==> src/rtl/program_out_uart_tx.sv <==
// Serialises each DATA_WIDTH word as 8N1 UART frames, LSB byte first; start bit one cycle after accept.
// Backpressure: in_ready low while the holding register is full; writes then are dropped and flag sticky overflow.
module program_out_uart_tx #(
  parameter int DATA_WIDTH   = 24,
  parameter int CLKS_PER_BIT = 16
) (
  input  logic                  clock,
  input  logic                  reset,
  input  logic [DATA_WIDTH-1:0] in_data,
  input  logic                  in_valid,
  output logic                  in_ready,
  output logic                  tx,
  output logic                  busy,
  output logic                  overflow
);

  localparam int NUM_BYTES = DATA_WIDTH / 8;
  localparam int CW = $clog2(CLKS_PER_BIT + 1);
  localparam int BW = $clog2(NUM_BYTES + 1);
  localparam logic [CW-1:0] BAUD_MAX  = CW'(CLKS_PER_BIT - 1);
  localparam logic [BW-1:0] LAST_BYTE = BW'(NUM_BYTES - 1);

  typedef enum logic [1:0] {IDLE, START, DATA, STOP} state_t;

  state_t                state, state_n;
  logic [CW-1:0]         baud_cnt, baud_n;
  logic [2:0]            bit_idx, bit_n;
  logic [BW-1:0]         byte_idx, byte_n;
  logic [DATA_WIDTH-1:0] shifter, shift_n;
  logic [DATA_WIDTH-1:0] hold, hold_n;
  logic                  hold_full, hold_full_n;
  logic                  tx_n, busy_n, overflow_n;
  logic                  baud_done, load;

  assign baud_done = (baud_cnt == BAUD_MAX);
  assign in_ready  = ~hold_full;

  always_comb begin
    state_n     = state;
    baud_n      = baud_cnt;
    bit_n       = bit_idx;
    byte_n      = byte_idx;
    shift_n     = shifter;
    hold_n      = hold;
    hold_full_n = hold_full;
    load        = 1'b0;

    case (state)
      IDLE: begin
        if (hold_full) load = 1'b1;
      end
      START: begin
        if (baud_done) begin
          baud_n  = '0;
          bit_n   = 3'd0;
          state_n = DATA;
        end else begin
          baud_n = baud_cnt + 1'b1;
        end
      end
      DATA: begin
        if (baud_done) begin
          baud_n  = '0;
          shift_n = shifter >> 1;
          if (bit_idx == 3'd7) state_n = STOP;
          else                 bit_n   = bit_idx + 3'd1;
        end else begin
          baud_n = baud_cnt + 1'b1;
        end
      end
      STOP: begin
        if (baud_done) begin
          baud_n = '0;
          if (byte_idx != LAST_BYTE) begin
            byte_n  = byte_idx + 1'b1;
            state_n = START;
          end else if (hold_full) begin
            load = 1'b1;
          end else begin
            state_n = IDLE;
          end
        end else begin
          baud_n = baud_cnt + 1'b1;
        end
      end
      default: state_n = IDLE;
    endcase

    // Shifter drains one bit per DATA bit, so the next byte is already at bit 0
    if (load) begin
      shift_n     = hold;
      hold_full_n = 1'b0;
      byte_n      = '0;
      bit_n       = 3'd0;
      baud_n      = '0;
      state_n     = START;
    end

    // Accept and load are exclusive: accept needs hold empty, load needs it full
    if (in_valid && !hold_full) begin
      hold_n      = in_data;
      hold_full_n = 1'b1;
    end

    overflow_n = overflow | (in_valid & hold_full);
    busy_n     = (state_n != IDLE) | hold_full_n;
    case (state_n)
      START:   tx_n = 1'b0;
      DATA:    tx_n = shift_n[0];
      default: tx_n = 1'b1;
    endcase
  end

  always_ff @(posedge clock or posedge reset) begin
    if (reset) begin
      state     <= IDLE;
      baud_cnt  <= '0;
      bit_idx   <= 3'd0;
      byte_idx  <= '0;
      shifter   <= '0;
      hold      <= '0;
      hold_full <= 1'b0;
      tx        <= 1'b1;
      busy      <= 1'b0;
      overflow  <= 1'b0;
    end else begin
      state     <= state_n;
      baud_cnt  <= baud_n;
      bit_idx   <= bit_n;
      byte_idx  <= byte_n;
      shifter   <= shift_n;
      hold      <= hold_n;
      hold_full <= hold_full_n;
      tx        <= tx_n;
      busy      <= busy_n;
      overflow  <= overflow_n;
    end
  end

endmodule

==> config.mk <==
export PLATFORM = asap7
export DESIGN_NAME = program_out_uart_tx
export DESIGN_NICKNAME = d
export VERILOG_FILES = /design/src/rtl/program_out_uart_tx.sv
export SDC_FILE = /design/constraint.sdc
export NUM_CORES = 1
export LEC_CHECK = 0
export BUFFER_PORTS_ARGS = -buffer_cell BUFx4_ASAP7_75t_R
export CORE_ASPECT_RATIO = 1.75
export CORE_MARGIN = 1.2
export CORE_UTILIZATION = 25
export CORNER = BC
export CTS_BUF_LIST = BUFx8_ASAP7_75t_R
export CTS_CLUSTER_SIZE = 16
export DETAILED_ROUTE_END_ITERATION = 8
export GPL_ROUTABILITY_DRIVEN = 0
export PLACE_DENSITY = 0.44
export SLEW_MARGIN = 30
export SYNTH_ARGS = -nofsm -noshare
export SYNTH_HDL_FRONTEND = slang
export SYNTH_SLANG_ARGS = --single-unit
==> constraint.sdc <==
# times in ps, capacitances in fF
create_clock -name clock -period 309 [get_ports clock]
set_clock_uncertainty 10 [all_clocks]
set_input_delay 30.9 -clock clock [delete_from_list [all_inputs] [get_ports clock]]
set_output_delay 30.9 -clock clock [all_outputs]
set_load 2 [all_outputs]
==> results.toml, run 1 <==
[synthesis]
count_leader_synth = "DFFASRHQNx1"
post_synth_inst_count = 256
yosys.area.top_type_share = 0.559
synth.distinct_cells = 27
synth_comb_area_leader = "compound AO/OA/AOI/OAI gates"
asyncSetResetFlopFracSynth = 1.00
ys.flop_type = "DFFASRHQNx1"
synth-adder-area-share = 0
ys_top_cells_by_count = "64 x DFFASRHQNx1, 28 x NAND2x1, 25 x OA21x2"
syn-cell-area_sq_um = 43.4
share_of_the_synthesized_area_in_compound_gates_ao_oa_aoi_oai = 0.250
yosysWarningCount = 1
synth_simple_gate_area_frac = 0.135
synthXorXnorAreaFrac = 0.00369
synth_seq_cells = 64
synth_area_leader_cell = "DFFASRHQNx1"
syn-mean-instance-area_sq_um = 0.170
synth-seq-area-share = 0.559
ys_top_cells_by_area = "DFFASRHQNx1 56%, OA22x2 7.7%, OAI21x1 6.4%, OA21x2 5.9%, NAND2x1 5.6%"

[routing]
m3_wirelength_um = 413
route.layer.m2.wl_um = 306
vias_per_cell = 5.35
ant_nets = 0
first_iter_violations = 58
drt_first_pass_iters = 2
detail_route.wirelength_um = 786
vias = 2721
m4_length_um = 36
remaining_drc_errors = 0
drt-wirelength-per-cell_um = 1.54

[floorplan]
dieWidth_um = 12.4
boundaryPins = 31
floorplan.rows = 64
die_area_sq_um = 245
coreArea_sq_um = 171
initial_utilization = 0.254
die_h_um = 19.8

[placed_design]
detailed_place_hpwl_um = 546
placement.cell_area_sq_um = 52.2
placedCellCount = 468
port_buffers = 30

[status]
status = "finished clean"

[sta]
fmax_mhz = 3810
finalHoldViolCount = 0
max_slew_vio_count = 0
slew_of_the_pin_with_the_lowest_slew_margin_ps = 135
setup_total_negative_slack_ps = 0
max-slew-margin-rel = 0.579
setup_viol = 0
rsz0062_at_grt = "no"
timing.final.crit_share = 0.850
post-route-min-period_ps = 263

[grt]
grt_overflow_total = 0
maximum_number_of_pins_on_one_net_before_global_route_repair = 49
grt_pass1_vias = 2777
globalRouteTotalUtil = 0.0425
grt_pass1_wl_mm = 1.33

[min_path]
worst_hold_path_type = "primary input to register"
worst_hold_startpoint = "in_data[7]"
holdPathEnd = "hold[7]"
hold_depth = 3

[cts]
tritoncts_sinks = 64
cts-resized-gates = 0
cts-root-to-sink-buffers = 2
cts_root_buffer = "BUFx8"
clock_tree_from_tritoncts = "built"
clk_latency_ps = 40
worst_setup_hold_path_clk_slew_ps = 12
cts_inserted_buffers = 9
h-tree-depth = 3

[flow_run]
max_cap_viol_count = 0

[critical_path]
worstPathRequired_ps = 325
critPathMaxStageDelay_ps = 52
worst_r2r_path_depth = 6
worst_path_cell_with_the_longest_stage_delay = "DFFASRHQNx1"
timing.critical_path.arrival_ps = 278
register_to_register_setup_slack_ps = 46
critical_path.cell_chain = "OR4x2, OR3x1, OA22x2, BUFx3, NAND2x1, AO21x2"
path_max_fanout = 33
reg2reg_from = "baud_cnt[0]"
worstSetupEndpointType = "register"
reg2reg_to = "bit_idx[0]"
worstSetupStartpointType = "register"
critPathKind = "register to register"

[final_layout]
post_route_cells_drive_above_1_share = 0.365
final_cells = 509
area_growth_syn_to_layout_pct = 29.5
diodes = 0
final_design_area_no_fill_sq_um = 56.3
fin_nets = 403

[power_and_ir_drop]
worst_ir_drop_vdd_v = 0.00375
power.static_leakage_nw = 26.1
design_power_total_mw = 1.39
power_dens_cells_nw_per_um2 = 24700
==> layout by cell type (no fill, tap or decap), types with 2 or more instances in the layout <==
cell type / count
AOI21x1: 4
BUFx2: 25
OAI21x1: 24
AND2x2: 4
NAND2x1: 28
OR2x2: 2
OR4x1: 3
BUFx6f: 2
INVx1: 18
TIEHIx1: 64
OR3x1: 7
AND3x1: 10
BUFx3: 5
AO21x1: 9
NOR2x1: 7
OA22x2: 23
OA211x2: 3
INVx2: 3
BUFx4: 30
DFFASRHQNx1: 64
AO32x1: 2
OA21x2: 25
BUFx8: 11
==> registers in the layout, indices dropped and copies added (netlist names) <==
signal / count
baud_cnt: 5
bit_idx: 3
busy: 1
byte_idx: 2
hold: 24
hold_full: 1
overflow: 1
shifter: 24
state: 2
tx: 1
==> metal layers <==
layer,up-vias,track usage,part of all wire
M4,21,0.0145,0.046
M1,1066,-,-
M5,0,0.0179,0.038
M2,1557,0.0869,0.39
M6,0,0,0
M3,77,0.0883,0.53
M7,-,0,0
==> cell type report <==
type,instances,area [sq um]
well taps,128,3.73
flip-flops and latches,64,24.3
inverters,17,0.758
tie cells,64,2.80
multi-input cells,158,16.9
clock inverters,5,0.277
repair buffers,62,5.61
clock buffers,11,1.92
fillers,835,114
==> stage by stage <==
stage | setup WS [ps] | hold slack, ps | util
floorplan | 84.6 | 23.2 | -
global placement | 60.6 | 27.6 | 0.306
detailed placement | 57.3 | 28.1 | 0.306
CTS | 55.7 | 9.65 | 0.329
global route | 42.2 | 9.03 | 0.329
finish | 46.5 | 11.2 | 0.329
==> worst max path at each step <==
stage	start	to	slack (ps)	cells after the start
detailed placement	baud_cnt[0]	bit_idx[0]	57	6
finish	baud_cnt[0]	bit_idx[0]	46	6
global placement	baud_cnt[0]	bit_idx[0]	61	6
CTS	baud_cnt[0]	bit_idx[0]	56	6
global route	baud_cnt[0]	bit_idx[0]	42	6
floorplan	baud_cnt[0]	shifter[12]	85	7
==> critical path: cells and delay by family, from the launching register on <==
family	cells	cell delay [ps]
simple gates	3	98
buf+inv	1	29
compound gates	2	42
flops	1	52
==> power by group <==
group	total, mW	internal, mW	switching [mW]	leakage (nW)
Clock	0.283	0.165	0.118	1.82
Sequential	0.646	0.525	0.121	7.58
Combinational	0.461	0.246	0.215	16.7
Total	1.39	0.937	0.454	26.1
==> timing repair <==
item,4_1_cts,5_1_grt
hold buffers,25,0
setup buffers,0,0
hold endpoints to repair,25,0
==> cell families after synthesis <==
kind of cell / Yosys count
AO/OA/AOI/OAI: 92
XOR/XNOR: 1
buffers and inverters: 33
flip-flops: 64
other: 1
AND/OR/NAND/NOR: 65
Note: power is estimated with default switching activity, not from simulation.
==> inputs of run 2 (changes only) <==
--- a/config.mk
+++ b/config.mk
@@ -14,7 +14,7 @@
 export CTS_CLUSTER_SIZE = 16
 export DETAILED_ROUTE_END_ITERATION = 8
 export GPL_ROUTABILITY_DRIVEN = 0
-export PLACE_DENSITY = 0.44
+export PLACE_DENSITY = 0.46
 export SLEW_MARGIN = 30
 export SYNTH_ARGS = -nofsm -noshare
 export SYNTH_HDL_FRONTEND = slang
==> constraint.sdc (replaced) <==
# times in ps, capacitances in fF
create_clock -name clock -period 240 [get_ports clock]
set_clock_uncertainty 10 [all_clocks]
set_input_delay 24 -clock clock [delete_from_list [all_inputs] [get_ports clock]]
set_output_delay 24 -clock clock [all_outputs]
set_load 2 [all_outputs]
==> run 2 against run 1 <==
Compared with the run above: clock power is 21% higher; via count is 3.5% higher; critical path depth stayed put; count of clock-buffer cells in the layout is 1 lower; non-clock buffer count is 5 higher; worst hold slack worse by 7.1 ps; register-to-register slack worse by 39 ps; core utilization is 0.20 points higher.
==> results.toml, run 2 (same netlist as run 1, synthesis figures left out) <==
[cts]
cts-resized-gates = 0
tritoncts_sinks = 64
h-tree-depth = 3
post_cts.repair.setup_buffers = 0
clk_latency_ps = 41
cts-hold-fix-buffers = 26
clock_tree_from_tritoncts = "built"
cts_root_buffer = "BUFx8"
cts_inserted_buffers = 9
cts-root-to-sink-buffers = 2
worst_setup_hold_path_clk_slew_ps = 13

[grt]
grtUsagem2 = 0.0765
use_m4 = 0.0122
maximum_number_of_pins_on_one_net_before_global_route_repair = 49
globalRouteTotalUtil = 0.0410
top_usage_layer = "M3"
grt_pass1_wl_mm = 1.28
m3_usage = 0.0905
grt_overflow_total = 0
grt_pass1_vias = 2715

[critical_path]
reg2reg_to = "bit_idx[0]"
worstSetupEndpointType = "register"
path_max_fanout = 24
timing.critical_path.arrival_ps = 248
cp_startpoint = "baud_cnt[1]"
reg2reg_from = "baud_cnt[1]"
critPathKind = "register to register"
worstPathRequired_ps = 256
worst_setup_path_endpoint = "bit_idx[0]"
worst_r2r_path_depth = 6
register_to_register_setup_slack_ps = 7
worstSetupStartpointType = "register"

[floorplan]
floorplan.rows = 64
coreArea_sq_um = 171
dieWidth_um = 12.4
boundaryPins = 31
initial_utilization = 0.254
die_area_sq_um = 245
die_h_um = 19.8

[min_path]
worst_hold_path_type = "primary input to register"
worst_hold_startpoint = "in_data[4]"

[sta]
max-slew-margin-rel = 0.736
max_slew_vio_count = 0
fmax_mhz = 4300
timing.final.crit_share = 0.969
slew_of_the_pin_with_the_lowest_slew_margin_ps = 84.4
rsz0062_at_grt = "no"
setup_viol = 0
post-route-min-period_ps = 233
finalHoldViolCount = 0
setup_total_negative_slack_ps = 0

[final_layout]
fin_nets = 408
final_cell_mix = "64 x DFFASRHQNx1, 64 x TIEHIx1, 30 x BUFx4, 28 x NAND2x1, 27 x BUFx2"
final_design_area_no_fill_sq_um = 56.6
diodes = 0
post_route_cells_drive_above_1_share = 0.375
area_growth_syn_to_layout_pct = 30.3
multiInputGateArea_sq_um = 16.9
fillCellCount = 824
reg.largest.list = "hold (24), shifter (24), baud_cnt (5)"
regArea_sq_um = 24.3

[routing]
remaining_drc_errors = 0
drt-wirelength-per-cell_um = 1.52
vias_per_cell = 5.50
detail_route.wirelength_um = 779
first_iter_violations = 40
drt_first_pass_iters = 3
vias = 2816
ant_nets = 0

[placed_design]
placement.cell_area_sq_um = 52.6
port_buffers = 30
detailed_place_hpwl_um = 554

[power_and_ir_drop]
power.static_leakage_nw = 26.6
worst_ir_drop_vdd_v = 0.00487
power_dens_cells_nw_per_um2 = 31400
design_power_total_mw = 1.78

[status]
status = "finished clean"

[flow_run]
max_cap_viol_count = 0
-- run 2: cell count changes in the layout (fill, tap and decap cells not counted), sizes merged --
cell / before / now
INV: 22 / 21
BUF: 73 / 77
-- run 2: report_power, final --
part	leakage, nW	total (mW)	switching (mW)	internal (mW)
sequential	7.58	0.832	0.156	0.676
combinational	17.3	0.603	0.279	0.324
clock	1.69	0.342	0.148	0.194
-- run 2: worst min path at each step --
stage	end	slack, ps	cells after the start
2_1_floorplan	overflow	16	1
3_3_place_gp	shifter[18]	28	1
3_5_place_dp	shifter[17]	28	1
4_1_cts	baud_cnt[3]	0.1	3
5_1_grt	hold[4]	2	3
6_report	hold[4]	4	3
-- run 2: cell type report --
| class | count | area share |
|---|---|---|
| Multi-Input combinational cell | 158 | 0.299 |
| Clock buffer | 10 | 0.0309 |
| Inverter | 17 | 0.0134 |
| Tap cell | 128 | 0.0659 |
| Clock inverter | 4 | 0.00464 |
| Sequential cell | 64 | 0.429 |
| Tie cell | 64 | 0.0495 |
| Timing Repair Buffer | 67 | 0.108 |
-- run 2: per-stage QoR --
| stage | std cells | hold WS [ps] | utilization | setup slack (ps) |
|---|---|---|---|---|
| 2_1_floorplan | 319 | 16.3 | - | 15.6 |
| 3_3_place_gp | 471 | 27.8 | 0.308 | 15.2 |
| 3_5_place_dp | 471 | 28.2 | 0.308 | 13.5 |
| 4_1_cts | 511 | 0.0987 | 0.331 | 10.9 |
| 5_1_grt | 512 | 2.28 | 0.331 | 2.78 |
| 6_report | 512 | 4.08 | 0.331 | 7.40 |
-- run 2: metal layers --
layer,vias to the layer above,wire [um]
M1,1074,-
M2,1627,284
M3,87,425
M4,28,36
M5,0,32
M6,0,0
M7,-,0
-- run 2: critical path, stage by stage (launching register included) --
cell         delay, ps
DFFASRHQNx1         48
OR4x2               43
OR3x1               29
OA22x2              27
BUFx6f              20
NAND2x1             18
AO21x2              16
==> inputs of run 3 (changes only) <==
--- a/config.mk
+++ b/config.mk
@@ -5,6 +5,7 @@
 export SDC_FILE = /design/constraint.sdc
 export NUM_CORES = 1
 export LEC_CHECK = 0
+export ABC_AREA = 1
 export BUFFER_PORTS_ARGS = -buffer_cell BUFx4_ASAP7_75t_R
 export CORE_ASPECT_RATIO = 1.75
 export CORE_MARGIN = 1.2
@@ -14,7 +15,7 @@
 export CTS_CLUSTER_SIZE = 16
 export DETAILED_ROUTE_END_ITERATION = 8
 export GPL_ROUTABILITY_DRIVEN = 0
-export PLACE_DENSITY = 0.46
+export PLACE_DENSITY = 0.44
 export SLEW_MARGIN = 30
 export SYNTH_ARGS = -nofsm -noshare
 export SYNTH_HDL_FRONTEND = slang
==> constraint.sdc (replaced) <==
# times in ps, capacitances in fF
create_clock -name clock -period 290 [get_ports clock]
set_clock_uncertainty 10 [all_clocks]
set_input_delay 29 -clock clock [delete_from_list [all_inputs] [get_ports clock]]
set_output_delay 29 -clock clock [all_outputs]
set_load 2 [all_outputs]
==> run 3 against run 2 <==
Compared with the run above: via count decreased by 0.50%; synthesized cell count increased by 13%; sequential power shrank 54%; clock power decreased by 15%; largest cell class unchanged.
==> results.toml, run 3 <==
[final_layout]
area_growth_syn_to_layout_pct = 27.5
fin_nets = 437
fillCellCount = 889
diodes = 0
reg.largest.list = "hold (24), shifter (24), baud_cnt (5)"
final_design_area_no_fill_sq_um = 57.6
post_route_cells_drive_above_1_share = 0.239
final_core_utilization = 0.325
final_cell_mix = "64 x DFFASRHQNx1, 64 x TIEHIx1, 48 x AO21x1, 43 x INVx1, 37 x NOR2x1"

[power_and_ir_drop]
power_share_of_the_clock_group = 0.367
power.static_leakage_nw = 27.9
p_seq_frac = 0.484
comb_power_share = 0.149
switching_power_uw = 216
design_power_total_uw = 794
power_switching_share = 0.271
power_dens_cells_nw_per_um2 = 13800
intPower_uw = 578
worst_ir_drop_vdd_v = 0.00320

[critical_path]
critPathMaxStageDelay_ps = 63
critPathKind = "register to register"
worstPathRequired_ps = 305
timing.critical_path.arrival_ps = 263
worstSetupEndpointType = "register"
worst_path_cell_with_the_longest_stage_delay = "DFFASRHQNx1"
crit_buf_inv = 2
path_max_fanout = 12
worstSetupStartpointType = "register"
critical_path.cell_chain = "NOR2x2, NAND3x1, OAI21x1, INVx4, BUFx3, NAND2x1, AND2x2, NOR2x1"
critPathTopFamily = "simple AND/OR/NAND/NOR gates"

[routing]
remaining_drc_errors = 0
ant_nets = 0
drt-wirelength-per-cell_um = 1.52
drt_first_pass_iters = 3
detail_route.wirelength_um = 825
vias_per_cell = 5.15
first_iter_violations = 74
vias = 2802

[synthesis]
ys_top_cells_by_area = "DFFASRHQNx1 54%, AO21x1 9.3%, OAI22x1 7.4%, NOR2x1 7.2%, INVx1 3.9%"
asyncSetResetFlopFracSynth = 1.00
syn-cell-area_sq_um = 45.2
post_synth_inst_count = 290
yosys.area.top_type_share = 0.537
synth-adder-area-share = 0
count_leader_synth = "DFFASRHQNx1"
synth-seq-area-share = 0.537
yosysWarningCount = 1
syn-mean-instance-area_sq_um = 0.156
ys.flop_type = "DFFASRHQNx1"
synthXorXnorAreaFrac = 0.00710
synth.distinct_cells = 26
synth_seq_cells = 64
synth_comb_area_leader = "compound AO/OA/AOI/OAI gates"
synth_area_leader_cell = "DFFASRHQNx1"
ys_top_cells_by_count = "64 x DFFASRHQNx1, 48 x AO21x1, 40 x INVx1"
synth_simple_gate_area_frac = 0.155
share_of_the_synthesized_area_in_compound_gates_ao_oa_aoi_oai = 0.217

[grt]
grt_overflow_total = 0
grt_pass1_vias = 2903
globalRouteTotalUtil = 0.0425
maximum_number_of_pins_on_one_net_before_global_route_repair = 29
grt_pass1_wl_mm = 1.37

[sta]
rsz0062_at_grt = "no"
max-slew-margin-rel = 0.710
timing.final.crit_share = 0.853
finalHoldViolCount = 0
slew_of_the_pin_with_the_lowest_slew_margin_ps = 92.9
layout_setup_ws_ps = 42.5
setup_total_negative_slack_ps = 0
max_slew_vio_count = 0
post-route-min-period_ps = 247
fmax_mhz = 4040
setup_viol = 0

[cts]
cts_inserted_buffers = 9
tritoncts_sinks = 64
h-tree-depth = 3
clk_latency_ps = 41
post_cts.repair.setup_buffers = 0
clock_tree_from_tritoncts = "built"
cts-root-to-sink-buffers = 2
worst_setup_hold_path_clk_slew_ps = 10
cts-hold-fix-buffers = 25
cts_root_buffer = "BUFx8"
cts-resized-gates = 0

[placed_design]
port_buffers = 30
placement.cell_area_sq_um = 53.7
dp_worst_setup_slack_ps = 46.3
detailed_place_hpwl_um = 594

[floorplan]
dieWidth_um = 12.6
initial_utilization = 0.255
coreArea_sq_um = 177
boundaryPins = 31
die_area_sq_um = 254
die_h_um = 20.2
floorplan.rows = 65

[min_path]
worst_hold_path_type = "primary input to register"

[flow_run]
max_cap_viol_count = 0

[status]
status = "finished clean"
-- run 3: area by class of cell --
| class | instances | area, sq um | area share |
|---|---|---|---|
| clock buffer | 11 | 1.92 | 0.0334 |
| clock inverter | 4 | 0.175 | 0.00304 |
| inverter | 45 | 2.08 | 0.0362 |
| multi-input combinational | 165 | 17.1 | 0.297 |
| sequential | 64 | 24.3 | 0.421 |
| tap | 130 | 3.79 | 0.0658 |
| tie | 64 | 2.80 | 0.0486 |
| timing repair buffer | 61 | 5.47 | 0.0949 |
-- run 3: worst paths after layout --
| path | from | to | slack, ps | depth (start not counted) |
|---|---|---|---|---|
| setup / recovery | state[0] | bit_idx[2] | 43 | 8 |
| hold / removal | in_data[0] | hold[0] | 6 | 3 |
| setup reg to reg | state[0] | bit_idx[2] | 43 | 8 |
| hold reg to reg | shifter[23] | shifter[23] | 31 | 1 |
| max in group asynchronous | reset | hold[1] | 194 | 4 |
| min in group asynchronous | reset | hold[16] | 8 | 3 |
-- run 3: layer usage --
layer | share of wire | vias up | global-route usage | routed length (um)
M7 | 0 | - | 0 | 0
M2 | 0.37 | 1579 | 0.0783 | 304
M4 | 0.040 | 32 | 0.0114 | 33
M1 | - | 1117 | - | -
M5 | 0.053 | 0 | 0.0251 | 44
M6 | 0 | 0 | 0 | 0
M3 | 0.54 | 74 | 0.0917 | 443
-- run 3: worst reg2reg max path: cells and delay by family (launching register included) --
family                 cells  stage delay, ps
AND/OR/NAND/NOR            5              96
flip-flops                 1              63
AO/OA/AOI/OAI              1              23
buffers and inverters      2              41
-- run 3: cell families (layout without fill, tap and decap cells) --
| kind of cell | after synthesis | after routing |
|---|---|---|
| AOI/OAI and AO/OA | 91 | 91 |
| other | 1 | 64 |
| buffers and inverters | 60 | 121 |
| DFF | 64 | 64 |
| xor gates and xnor gates | 2 | 2 |
| and+or+nand+nor | 72 | 72 |
-- run 3: power by group through the flow --
stage | Combinational [mW] | Clock (mW) | Sequential [mW]
after floorplan | 0.0907 | 0 | 0.385
after global placement | 0.111 | 0 | 0.392
after detailed placement | 0.111 | 0 | 0.391
after CTS | 0.119 | 0.301 | 0.385
after global routing | 0.126 | 0.312 | 0.387
final | 0.119 | 0.291 | 0.384
-- run 3: metrics by stage --
step / instances / hold slack (ps)
6_report: 544 / 6.29
5_1_grt: 544 / 4.96
4_1_cts: 544 / 4.45
3_5_place_dp: 504 / 30.1
3_3_place_gp: 504 / 29.8
2_1_floorplan: 353 / 21.3
